--- src/rtl/bluetooth_transmit.sv ---
// UART 8N1 transmitter feeding the Bluetooth module's RX pin, with a small
// byte FIFO so the control logic can queue status/ack bytes without stalling.
module bluetooth_transmit #(
    parameter int CLK_FREQ   = 50000000,
    parameter int BAUD       = 9600,
    parameter int FIFO_DEPTH = 4
) (
    input  logic       inclk,
    input  logic       rst_n,
    input  logic [7:0] tx_data,
    input  logic       tx_valid,
    output logic       tx_ready,
    output logic       Tx,
    output logic       busy,
    output logic       fifo_empty
);

    localparam int BAUD_DIV = CLK_FREQ / BAUD;
    localparam int CNT_W    = $clog2(BAUD_DIV);
    localparam int PTR_W    = $clog2(FIFO_DEPTH);

    localparam logic [CNT_W-1:0] BAUD_LAST  = CNT_W'(BAUD_DIV - 1);
    localparam logic [CNT_W-1:0] BAUD_ONE   = CNT_W'(1);
    localparam logic [CNT_W-1:0] BAUD_ZERO  = CNT_W'(0);
    localparam logic [PTR_W-1:0] PTR_ONE    = PTR_W'(1);
    localparam logic [PTR_W-1:0] PTR_ZERO   = PTR_W'(0);
    localparam logic [PTR_W:0]   COUNT_ONE  = (PTR_W + 1)'(1);
    localparam logic [PTR_W:0]   COUNT_ZERO = (PTR_W + 1)'(0);
    localparam logic [PTR_W:0]   COUNT_FULL = (PTR_W + 1)'(FIFO_DEPTH);

    localparam logic [1:0] ST_IDLE  = 2'd0;
    localparam logic [1:0] ST_START = 2'd1;
    localparam logic [1:0] ST_DATA  = 2'd2;
    localparam logic [1:0] ST_STOP  = 2'd3;

    logic [7:0]       fifo_mem_r [FIFO_DEPTH];
    logic [PTR_W-1:0] wr_ptr_r;
    logic [PTR_W-1:0] rd_ptr_r;
    logic [PTR_W:0]   count_r;
    logic             push_s;
    logic             pop_s;
    logic             fifo_empty_s;
    logic [7:0]       fifo_head_s;

    logic [1:0]       state_r;
    logic [1:0]       state_s;
    logic [CNT_W-1:0] baud_cnt_r;
    logic [CNT_W-1:0] baud_cnt_s;
    logic [2:0]       bit_idx_r;
    logic [2:0]       bit_idx_s;
    logic [7:0]       shift_r;
    logic [7:0]       shift_s;
    logic             tx_r;
    logic             tx_s;
    logic             busy_r;
    logic             baud_last_s;

    assign tx_ready     = (count_r != COUNT_FULL);
    assign fifo_empty_s = (count_r == COUNT_ZERO);
    assign fifo_empty   = fifo_empty_s;
    assign push_s       = tx_valid && tx_ready;
    assign fifo_head_s  = fifo_mem_r[rd_ptr_r];
    assign baud_last_s  = (baud_cnt_r == BAUD_LAST);
    assign Tx           = tx_r;
    assign busy         = busy_r;

    // FIFO storage: data only, the pointers define which entries are live
    always_ff @(posedge inclk) begin
        if (push_s) begin
            fifo_mem_r[wr_ptr_r] <= tx_data;
        end
    end

    // FIFO pointers and occupancy; power-of-two depth lets pointers wrap naturally
    always_ff @(posedge inclk or negedge rst_n) begin
        if (!rst_n) begin
            wr_ptr_r <= PTR_ZERO;
            rd_ptr_r <= PTR_ZERO;
            count_r  <= COUNT_ZERO;
        end else begin
            if (push_s) begin
                wr_ptr_r <= wr_ptr_r + PTR_ONE;
            end
            if (pop_s) begin
                rd_ptr_r <= rd_ptr_r + PTR_ONE;
            end
            case ({push_s, pop_s})
                2'b10:   count_r <= count_r + COUNT_ONE;
                2'b01:   count_r <= count_r - COUNT_ONE;
                default: count_r <= count_r;
            endcase
        end
    end

    // Frame sequencer: next state, baud counter, bit index, shifter and FIFO pop
    always_comb begin
        state_s    = state_r;
        baud_cnt_s = baud_cnt_r;
        bit_idx_s  = bit_idx_r;
        shift_s    = shift_r;
        pop_s      = 1'b0;
        case (state_r)
            ST_IDLE: begin
                baud_cnt_s = BAUD_ZERO;
                bit_idx_s  = 3'd0;
                if (!fifo_empty_s) begin
                    pop_s   = 1'b1;
                    shift_s = fifo_head_s;
                    state_s = ST_START;
                end else begin
                    state_s = ST_IDLE;
                end
            end
            ST_START: begin
                if (baud_last_s) begin
                    baud_cnt_s = BAUD_ZERO;
                    bit_idx_s  = 3'd0;
                    state_s    = ST_DATA;
                end else begin
                    baud_cnt_s = baud_cnt_r + BAUD_ONE;
                end
            end
            ST_DATA: begin
                if (baud_last_s) begin
                    baud_cnt_s = BAUD_ZERO;
                    shift_s    = {1'b0, shift_r[7:1]};
                    if (bit_idx_r == 3'd7) begin
                        bit_idx_s = 3'd0;
                        state_s   = ST_STOP;
                    end else begin
                        bit_idx_s = bit_idx_r + 3'd1;
                    end
                end else begin
                    baud_cnt_s = baud_cnt_r + BAUD_ONE;
                end
            end
            ST_STOP: begin
                if (baud_last_s) begin
                    baud_cnt_s = BAUD_ZERO;
                    // Chain straight into the next frame when more bytes are queued
                    if (!fifo_empty_s) begin
                        pop_s   = 1'b1;
                        shift_s = fifo_head_s;
                        state_s = ST_START;
                    end else begin
                        state_s = ST_IDLE;
                    end
                end else begin
                    baud_cnt_s = baud_cnt_r + BAUD_ONE;
                end
            end
            default: begin
                baud_cnt_s = BAUD_ZERO;
                bit_idx_s  = 3'd0;
                state_s    = ST_IDLE;
            end
        endcase
    end

    // Line level for the current state; registered below so Tx is glitch-free
    always_comb begin
        tx_s = 1'b1;
        case (state_r)
            ST_START: tx_s = 1'b0;
            ST_DATA:  tx_s = shift_r[0];
            ST_STOP:  tx_s = 1'b1;
            default:  tx_s = 1'b1;
        endcase
    end

    // Sequencer state plus registered line and busy, both aligned to the frame on the wire
    always_ff @(posedge inclk or negedge rst_n) begin
        if (!rst_n) begin
            state_r    <= ST_IDLE;
            baud_cnt_r <= BAUD_ZERO;
            bit_idx_r  <= 3'd0;
            shift_r    <= 8'h00;
            tx_r       <= 1'b1;
            busy_r     <= 1'b0;
        end else begin
            state_r    <= state_s;
            baud_cnt_r <= baud_cnt_s;
            bit_idx_r  <= bit_idx_s;
            shift_r    <= shift_s;
            tx_r       <= tx_s;
            busy_r     <= (state_r != ST_IDLE);
        end
    end

endmodule
--- config.mk ---
export PLATFORM = ihp-sg13g2
export DESIGN_NAME = bluetooth_transmit
export DESIGN_NICKNAME = d
export VERILOG_FILES = /design/src/rtl/bluetooth_transmit.sv
export SDC_FILE = /design/constraint.sdc
export NUM_CORES = 1
export LEC_CHECK = 0
export BUFFER_PORTS_ARGS = -buffer_cell sg13g2_buf_4
export CAP_MARGIN = 20
export CORE_MARGIN = 22
export CORE_UTILIZATION = 30
export DETAILED_ROUTE_END_ITERATION = 8
export GPL_TIMING_DRIVEN = 0
export HOLD_SLACK_MARGIN = 0.12
export SYNTH_ARGS = -nofsm -noshare
export SYNTH_HDL_FRONTEND = slang
export SYNTH_SLANG_ARGS = --single-unit
--- constraint.sdc ---
create_clock -name inclk -period 1.56 [get_ports inclk]
set_clock_uncertainty 0.15 [all_clocks]
set_input_delay 0.468 -clock inclk [delete_from_list [all_inputs] [get_ports inclk]]
set_output_delay 0.468 -clock inclk [all_outputs]
set_load 0.02 [all_outputs]
==> flow_metrics.env, run 1 <==
export IMPL_status="finished, violations left"
export IMPL_violations="fanout limit"
export IMPL_slowest_delay_ps=210
export IMPL_synth_area_leaders="dfrbpq_1 57%, mux2_1 16%, mux4_1 5.3%, xnor2_1 2.8%, nor2_1 2.5%"
export IMPL_first_pass_iters=4
export IMPL_worst_pin_slew_ps=304
export IMPL_fmax_ghz=0.673
export IMPL_setup_viol=0
export IMPL_combPwrFrac_pct=24.0
export IMPL_diodes=0
export IMPL_rsz0062_at_grt="no"
export IMPL_final_layout_size_suffix_gt1_share_pct=13.0
export IMPL_cts_tree="done"
export IMPL_cp_cell_sequence="nor2_2, nand2b_1, inv_1, buf_4"
export IMPL_numClockSinks=67
export IMPL_cp_buffers_inverters=2
export IMPL_vias_per_cell=5.74
export IMPL_crit_start="count_r[0]"
export IMPL_avgSynthCellArea_sq_um=22.5
export IMPL_gp_congestion=0.474
export IMPL_crit_end="fifo_empty"
export IMPL_row_count=36
export IMPL_fanout_violations=1
export IMPL_taps=0
export IMPL_pin_count=15
export IMPL_io_buffer_count=14
export IMPL_synth_top_cell_area_share_pct=57.3
export IMPL_yosys_top_cells_count="67 x dfrbpq_1, 50 x mux2_1, 20 x nor2_1"
export IMPL_r2r_end="shift_r[2]"
export IMPL_dieArea_sq_mm=0.0332
export IMPL_hp_class="reg -> reg"
export IMPL_fin_util_pct=36.1
export IMPL_synth_area_leader_cell="dfrbpq_1"
export IMPL_cts_buffers=17
export IMPL_syn_cell_area_sq_mm=0.00573
export IMPL_crit_path_max_fanout=6
export IMPL_hold_viol=0
export IMPL_insertion_delay_ps=330
export IMPL_grt_usage_pct=3.61
export IMPL_ff2ff_setup_slack_ps=90
export IMPL_powerDensity_mw_per_mm2=954
export IMPL_globalRouteOverflowTotal=0
export IMPL_finalCriticalPeriod_ps=1490
export IMPL_yosysWarnings=1
export IMPL_synth_ff_type="dfrbpq_1"
export IMPL_p_total_uw=6450
export IMPL_post_dp_hpwl_mm=5.85
export IMPL_syn_inst=254
export IMPL_antenna_left=0
export IMPL_hold_buffers=0
export IMPL_path_class="reg -> out"
export IMPL_maxCapViolations=0
export IMPL_switchingPower_uw=1370
export IMPL_syn_to_final_growth_pct=18.1
export IMPL_pwr_share_seq_pct=56.1
export IMPL_endpoint_kind="output port"
export IMPL_cts_max_path_buffers=2
export IMPL_wl_metal2_mm=4.62
export IMPL_avgRoutedWirePerCell_um=23.9
export IMPL_wirelength_mm=8.26
export IMPL_ys_types=32
export IMPL_die_w_um=182
export IMPL_cp_start_kind="flop"
export IMPL_r2r_start="baud_cnt_r[4]"
export IMPL_cellLeakagePower_uw=0.790
export IMPL_grt_pass1_vias=2118
export IMPL_drt_first_iter_violations=80
export IMPL_core_area_sq_mm=0.0187
export IMPL_crit_path_top_delay_cell="dfrbpq_2"
export IMPL_clk_transition_reported_paths_ps=30
export IMPL_ff2ff_path_depth=7
export IMPL_worst_path_stages=4
export IMPL_synth_most_common_cell="dfrbpq_1"
export IMPL_required_ps=940
export IMPL_ir_drop_mv=18.7
export IMPL_metal3_wirelength_mm=3.55
export IMPL_slew_headroom_pct=87.9
export IMPL_final_nets=345
export IMPL_p_int_uw=5080
export IMPL_drc=0
export IMPL_ys_ff_latch=67
export IMPL_cts_max_level=4
export IMPL_cts_root_buf="buf_4"
export IMPL_die_h_um=182
export IMPL_wl_metal4_um=94
export IMPL_fillCellCount=1155
export IMPL_initial_core_util_pct=30.5
export IMPL_period_share_pct=95.2
export IMPL_critPathArrivalTime_ps=870
export IMPL_grt_max_degree=17
export IMPL_finalSetupTns_ps=0
export IMPL_grt_pass1_wl_mm=13.5
export IMPL_cpLargestDelayFamily="flip-flops"
export IMPL_seq_area_frac_synth_pct=57.3
export IMPL_antenna_found_initial=0
export IMPL_clkPwrFrac_pct=19.9
export IMPL_vias=1981
export IMPL_switching_share_pct=21.2
export IMPL_drv_slew=0
## power by group through the flow
stage | logic, uW | registers (uW) | clock network (uW)
after floorplan | 1230 | 3540 | 0
after global placement | 1480 | 3620 | 0
after detailed placement | 1540 | 3640 | 0
after CTS | 1560 | 3630 | 1310
after global routing | 1690 | 3680 | 1390
final | 1550 | 3620 | 1280
## worst min path at each step
stage | cells past startpoint | slack [ps] | from | to
3_3_place_gp | 1 | 140 | shift_r[0] | Tx
3_5_place_dp | 1 | 130 | shift_r[0] | Tx
2_1_floorplan | 1 | 110 | shift_r[0] | Tx
6_report | 1 | 130 | shift_r[0] | Tx
5_1_grt | 1 | 150 | shift_r[0] | Tx
4_1_cts | 1 | 140 | shift_r[0] | Tx
## through the flow
stage	cell area, sq um	cells	setup slack (ps)	hold slack, ps
detailed placement	6230	310	-124	131
CTS	6720	342	29.0	139
finish	6760	345	74.3	134
global route	6760	345	0.667	151
floorplan	5950	285	162	107
global placement	6150	299	-162	142
## kinds of logic after synthesis
| kind of cell | Yosys count | share of synthesized area, % |
|---|---|---|
| AND/OR/NAND/NOR | 74 | 11.5 |
| AO/OA/AOI/OAI | 14 | 2.66 |
| XOR/XNOR | 19 | 4.82 |
| buffers and inverters | 21 | 2.44 |
| flip-flops | 67 | 57.3 |
| multiplexers | 58 | 21.2 |
| other | 1 | 0.127 |
## what timing repair did
| item | in CTS | in global routing |
|---|---|---|
| pin swaps | 1 | 2 |
| cloned | 0 | 0 |
| setup endpoints to repair | 1 | 22 |
| hold endpoints to repair | 0 | 0 |
| setup buffers | 2 | 3 |
| gates resized for setup | 2 | 2 |
## layer usage
layer | global-route usage, % | share of wire [%]
Metal5 | 0 | 0
Metal4 | 0 | 1.1
Metal3 | 5.75 | 43
Metal2 | 9.05 | 56
## area by class of cell
cell class / count / area (sq um) / area share, %
plain buffers: 9 / 74.4 / 1.10
inverters: 12 / 65.3 / 0.966
clock buffers: 17 / 392 / 5.80
repair buffers: 30 / 339 / 5.02
tie cells: 32 / 232 / 3.44
flip-flops and latches: 67 / 3290 / 48.6
multi-input cells: 165 / 2300 / 34.0
clock inverters: 13 / 70.8 / 1.05
## registers in the layout (all words and copies together) (netlist names)
register,flops
state_r,2
shift_r,8
busy,1
fifo_mem_r,32
rd_ptr_r,2
bit_idx_r,3
count_r,3
Tx,1
wr_ptr_r,2
baud_cnt_r,13
## worst reg2reg max path, stage by stage (launching register included)
cell and delay [ps]:
dfrbpq_1 220, nand4_1 180, nor4_2 160, buf_2 140, nand2_2 60, o21ai_1 120, buf_4 160, mux2_1 170
## placed cells by master (no fill, tap or decap), drive strengths merged
cell type  netlist  routed
xor2             8       8
nor4             3       3
xnor2           11      11
a221oi           1       1
nor2            21      21
nor2b            2       2
nand3b           2       2
and2             7       7
o21ai            6       6
inv             12      25
a21oi            4       4
or3              1       1
nor3             4       4
mux4             8       8
nand2           15      15
a22oi            1       1
tiehi            1      32
dfrbpq          67      67
buf              9      56
or2              1       1
nand4            5       5
nand2b           6       6
nand3            7       7
a21o             2       2
mux2            50      50
(Power assumes the default switching activity.)
==> run 2: changes to the inputs <==
Settings changed: BUFFER_PORTS_ARGS -buffer_cell sg13g2_buf_4 to not set, CORE_UTILIZATION 30 to 60, DONT_BUFFER_PORTS set to 1, PLACE_DENSITY set to 0.8.
==> run 2 against run 1 <==
Net effect:
- the run still ends with fanout limit unresolved
- clock power about the same
- final area shrank 1.7%
- register-to-register slack lost 50 ps
- sequential power about the same
- highest routed layer unchanged
- first-iteration DRC count shrank 10%
- utilization grew 36 points
- worst hold slack improved by 33 ps
- cell count decreased by 4.1%
==> flow_metrics.env, run 2 (synthesis gave the netlist of run 1 again) <==
export IMPL_maxCapViolations=0
export IMPL_post_dp_hpwl_mm=5.30
export IMPL_final_common_cell="dfrbpq_1"
export IMPL_first_pass_iters=4
export IMPL_grt_pass1_wl_mm=12.4
export IMPL_cellLeakagePower_uw=0.207
export IMPL_avgRoutedWirePerCell_um=23.4
export IMPL_seqCellArea_sq_mm=0.00328
export IMPL_holdPathEnd="fifo_mem_r[0][2]"
export IMPL_vias=1901
export IMPL_gp_congestion=0.474
export IMPL_final_layout_size_suffix_gt1_share_pct=8.76
export IMPL_hp_start="fifo_mem_r[0][2]"
export IMPL_fmax_ghz=0.659
export IMPL_die_w_um=142
export IMPL_setup_viol=0
export IMPL_hp_class="reg -> reg"
export IMPL_powerDensity_mw_per_mm2=961
export IMPL_mostFrequentLayoutCells="67 x dfrbpq_1, 50 x mux2_1, 32 x tiehi"
export IMPL_drv_slew=0
export IMPL_cts_max_level=4
export IMPL_largest_register="fifo_mem_r"
export IMPL_period_share_pct=97.3
export IMPL_crit_path_max_fanout=8
export IMPL_ff2ff_setup_slack_ps=40
export IMPL_cp_start_kind="flop"
export IMPL_diodes=0
export IMPL_taps=0
export IMPL_clk_transition_reported_paths_ps=30
export IMPL_final_nets=331
export IMPL_ir_drop_mv=7.55
export IMPL_cts_max_path_buffers=2
export IMPL_row_count=25
export IMPL_cts_root_buf="buf_4"
export IMPL_antenna_left=0
export IMPL_endpoint_kind="flop"
export IMPL_pin_count=15
export IMPL_finalCriticalPeriod_ps=1520
export IMPL_grt_max_degree=36
export IMPL_die_h_um=142
export IMPL_initial_core_util_pct=62.2
export IMPL_ff2ff_path_depth=7
export IMPL_syn_to_final_growth_pct=16.1
export IMPL_vias_per_cell=5.74
export IMPL_slew_headroom_pct=83.3
export IMPL_antenna_found_initial=0
export IMPL_drt_first_iter_violations=72
export IMPL_wirelength_mm=7.73
export IMPL_globalRouteOverflowTotal=0
export IMPL_dieArea_sq_mm=0.0201
export IMPL_p_total_uw=6390
export IMPL_violations="fanout limit"
export IMPL_grt_pass1_vias=2024
export IMPL_finalSetupTns_ps=0
export IMPL_drc=0
export IMPL_reg_top3="fifo_mem_r: 32 flops, baud_cnt_r: 13 flops, shift_r: 8 flops"
export IMPL_required_ps=1620
export IMPL_fanout_violations=2
export IMPL_insertion_delay_ps=330
export IMPL_critPathArrivalTime_ps=1580
export IMPL_r2r_start="baud_cnt_r[0]"
export IMPL_fillCellCount=385
export IMPL_hold_depth=1
export IMPL_largest_reg_flops=32
export IMPL_r2r_end="shift_r[1]"
export IMPL_multi_input_area_sq_mm=0.00230
export IMPL_io_buffer_count=0
export IMPL_numClockSinks=67
export IMPL_hold_viol=0
export IMPL_core_area_sq_mm=0.00921
export IMPL_cts_tree="done"
export IMPL_cts_buffers=17
export IMPL_path_class="reg -> reg"
export IMPL_worst_pin_slew_ps=418
export IMPL_grt_usage_pct=5.70
export IMPL_status="finished, violations left"
export IMPL_hold_slack_ps=167
==> run 2: cell types whose count changed in the layout (fill, tap and decap cells not counted) <==
cell / delta
buf_1: -7
buf_16: +1
buf_2: -1
buf_4: -14
buf_8: -1
dfrbpq_1: +2
dfrbpq_2: -2
dlygate4sd3_1: +8
inv_1: -1
inv_2: +1
==> run 2: layer usage <==
layer / vias to the layer above / GRT usage (%) / wire, um
Metal5: - / 0 / 0
Metal4: 0 / 0 / 68
Metal3: 13 / 8.44 / 3080
Metal2: 833 / 15.2 / 4580
Metal1: 1055 / - / -
==> run 2: how the worst max path moves through the flow <==
stage	start	end
after detailed placement	tx_valid	fifo_mem_r[0][4]
final	baud_cnt_r[0]	shift_r[1]
after floorplan	tx_valid	fifo_mem_r[0][0]
after global routing	baud_cnt_r[0]	shift_r[1]
after CTS	count_r[0]	fifo_empty
after global placement	tx_valid	fifo_mem_r[0][3]
==> run 2: repair_timing <==
action                                 CTS  global route
setup buffers                            1             1
hold buffers                             8             1
endpoints found under the hold margin   67            35
resized for setup                        1             1
pin swaps                                0             1
setup endpoints to repair                1            13
==> run 2: report_power, final <==
group / internal (uW) / switching [uW]
clock network: 796 / 480
logic: 916 / 572
registers: 3320 / 306
total: 5030 / 1360
==> run 2: area by class of cell <==
cell class / count / area share (%)
inverter: 12 / 1.01
timing repair buffer: 16 / 3.44
buffer: 9 / 1.12
clock buffer: 17 / 5.90
multi-input combinational: 165 / 34.6
sequential: 67 / 49.4
tie: 32 / 3.49
clock inverter: 13 / 1.06
==> run 2: metrics by stage <==
stage / utilization (%) / cells / instance area (sq um) / setup slack [ps]
2_1_floorplan: - / 285 / 5950 / 162
3_5_place_dp: 65.0 / 290 / 5990 / -31.9
5_1_grt: 72.2 / 331 / 6650 / -45.7
3_3_place_gp: 64.6 / 285 / 5950 / -31.2
6_report: 72.2 / 331 / 6650 / 42.4
4_1_cts: 71.6 / 329 / 6590 / 26.9
==> run 2: worst max-delay path: stages, from the launching register on <==
cell	delay [ps]
dfrbpq_1	240
nand4_1	180
nor4_2	180
buf_2	140
nand2_2	60
o21ai_1	120
buf_4	160
mux2_1	170
==> run 3: changes to the inputs <==
Settings changed: ABC_AREA set to 1, RECOVER_POWER set to 50.
==> run 3 against run 2 <==
Net effect:
- via count up 34%
- non-clock buffer count up 15
- die area down 0.98%
- synthesized cell count up 39%
- final area down 1.6%
- the run still ends with fanout limit unresolved
- highest routed layer is now Metal5
- area after synthesis down 1.4%
==> flow_metrics.env, run 3 <==
export IMPL_status="finished, violations left"
export IMPL_violations="fanout limit"
export IMPL_wirelength_mm=9.69
export IMPL_numClockSinks=67
export IMPL_cpLargestDelayFamily="simple AND/OR/NAND/NOR gates"
export IMPL_path_class="reg -> reg"
export IMPL_place_area_sq_mm=0.00596
export IMPL_final_common_cell="dfrbpq_1"
export IMPL_finalSetupTns_ps=0
export IMPL_multi_input_area_sq_mm=0.00200
export IMPL_drv_slew=0
export IMPL_antenna_found_initial=0
export IMPL_io_buffer_count=0
export IMPL_grt_pass1_vias=2529
export IMPL_gp_congestion=0.473
export IMPL_ir_drop_mv=11.8
export IMPL_core_area_sq_mm=0.00912
export IMPL_vias=2546
export IMPL_first_pass_iters=4
export IMPL_powerDensity_mw_per_mm2=771
export IMPL_cp_buffers_inverters=1
export IMPL_yosysWarnings=1
export IMPL_reg_top3="fifo_mem_r: 32 flops, baud_cnt_r: 13 flops, shift_r: 8 flops"
export IMPL_switching_share_pct=21.4
export IMPL_insertion_delay_ps=330
export IMPL_fanout_violations=2
export IMPL_cts_tree="done"
export IMPL_cts_buffers=17
export IMPL_post_dp_hpwl_mm=7.00
export IMPL_endpoint_kind="flop"
export IMPL_antenna_left=0
export IMPL_fmax_ghz=0.681
export IMPL_cellLeakagePower_uw=0.196
export IMPL_row_count=25
export IMPL_hp_class="reg -> reg"
export IMPL_avgRoutedWirePerCell_um=22.1
export IMPL_dp_cells=395
export IMPL_synth_most_common_cell="dfrbpq_1"
export IMPL_synth_top_cell_area_share_pct=58.1
export IMPL_grt_max_degree=36
export IMPL_crit_path_top_delay_cell="dfrbpq_1"
export IMPL_required_ps=1620
export IMPL_synth_area_leader_cell="dfrbpq_1"
export IMPL_final_nets=438
export IMPL_diodes=0
export IMPL_ff2ff_setup_slack_ps=90
export IMPL_syn_inst=352
export IMPL_seqCellArea_sq_mm=0.00328
export IMPL_grt_usage_pct=7.07
export IMPL_initial_core_util_pct=61.9
export IMPL_hp_start="shift_r[0]"
export IMPL_fillCellCount=430
export IMPL_crit_start="baud_cnt_r[0]"
export IMPL_final_layout_size_suffix_gt1_share_pct=9.13
export IMPL_cp_cell_sequence="nand3_1, buf_1, nor3_2, nand4_1, nor3_2, nand3_1, nand2b_2, nor2b_2"
export IMPL_taps=0
export IMPL_dieArea_sq_mm=0.0199
export IMPL_avgSynthCellArea_sq_um=16.0
export IMPL_setup_viol=0
export IMPL_instances_no_fill=438
export IMPL_synth_ff_type="dfrbpq_1"
export IMPL_clk_transition_reported_paths_ps=30
export IMPL_synth_area_leaders="dfrbpq_1 58%, o21ai_1 8.4%, nand2_1 8.0%, a21oi_1 5.0%, inv_1 4.4%"
export IMPL_cp_start_kind="flop"
export IMPL_seq_area_frac_synth_pct=58.1
export IMPL_ys_ff_latch=67
export IMPL_hold_slack_ps=123
export IMPL_mostFrequentLayoutCells="67 x dfrbpq_1, 61 x nand2_1, 58 x inv_1"
export IMPL_pwr_share_seq_pct=61.2
export IMPL_syn_to_final_growth_pct=15.9
export IMPL_drc=0
export IMPL_die_w_um=141
export IMPL_p_int_uw=3970
export IMPL_crit_path_max_fanout=5
export IMPL_slowest_delay_ps=210
export IMPL_largest_reg_flops=32
export IMPL_cts_max_path_buffers=2
export IMPL_finalCriticalPeriod_ps=1470
export IMPL_switchingPower_uw=1080
export IMPL_grt_pass1_wl_mm=15.6
export IMPL_yosys_top_cells_count="67 x dfrbpq_1, 62 x nand2_1, 52 x o21ai_1"
export IMPL_maxCapViolations=0
export IMPL_hold_viol=0
export IMPL_clkPwrFrac_pct=25.3
export IMPL_die_h_um=141
export IMPL_r2r_start="baud_cnt_r[0]"
export IMPL_largest_register="fifo_mem_r"
export IMPL_ys_types=26
export IMPL_globalRouteOverflowTotal=0
export IMPL_vias_per_cell=5.81
export IMPL_worst_pin_slew_ps=954
export IMPL_slew_headroom_pct=62.0
export IMPL_cts_root_buf="buf_4"
export IMPL_cts_max_level=4
export IMPL_combPwrFrac_pct=13.5
export IMPL_syn_cell_area_sq_mm=0.00564
export IMPL_period_share_pct=94.1
export IMPL_postLayoutCellArea_sq_mm=0.00654
export IMPL_pin_count=15
export IMPL_drt_first_iter_violations=208
export IMPL_critPathArrivalTime_ps=1520
run 3: worst paths after layout:
check | end | cells after the start
worst min-delay path | Tx | 1
worst min register to register | Tx | 1
worst max register to register | baud_cnt_r[12] | 8
min in group asynchronous | wr_ptr_r[1] | 1
worst max-delay path | baud_cnt_r[12] | 8
max in group asynchronous | wr_ptr_r[0] | 1
run 3: cell type report:
class | instances | area share [%]
repair buffers | 29 | 3.38
multi-input cells | 223 | 30.6
flip-flops and latches | 67 | 50.2
clock inverters | 13 | 1.08
plain buffers | 11 | 1.36
clock buffers | 17 | 5.99
inverters | 46 | 3.86
tie cells | 32 | 3.55
run 3: kinds of logic (layout without fill, tap and decap cells):
logic type	count (synthesis)	count (layout)	share of synthesized area, %
buffers and inverters	61	116	6.53
XOR/XNOR	5	5	1.29
AO/OA/AOI/OAI	93	93	15.6
flip-flops	67	67	58.1
other	1	32	0.129
multiplexers	1	1	0.321
AND/OR/NAND/NOR	124	124	18.0
run 3: worst reg2reg max path, stage by stage (launching register included):
cell and delay, ps:
dfrbpq_1 210, nand3_1 90, buf_1 100, nor3_2 130, nand4_1 180, nor3_2 200
nand3_1 150, nand2b_2 50, nor2b_2 90
run 3: timing repair:
action                     CTS  global route
setup buffers                6            10
resized for setup            9             3
hold endpoints to repair    35            35
pin swaps                    6             7
setup endpoints to repair   34            36
run 3: metrics by stage:
step	setup WS (ps)	utilization [%]	total power [uW]
after CTS	27.5	70.8	5050
after detailed placement	-276	65.3	3740
after floorplan	225	-	3530
final	92.3	71.7	5050
after global routing	-16.0	71.7	5280
after global placement	-15.5	64.4	3670
run 3: layer usage:
layer	wire length (um)	up-vias	track usage [%]
Metal1	-	1334	-
Metal2	5380	1123	19.9
Metal3	3700	85	9.62
Metal4	587	4	0.0712
Metal5	26	-	0
run 3: power groups by stage:
stage	combinational, uW	clock [uW]	sequential (uW)
after CTS	665	1300	3090
after floorplan	485	0	3040
after global routing	791	1380	3110
final	680	1280	3090
after detailed placement	649	0	3100
after global placement	588	0	3080
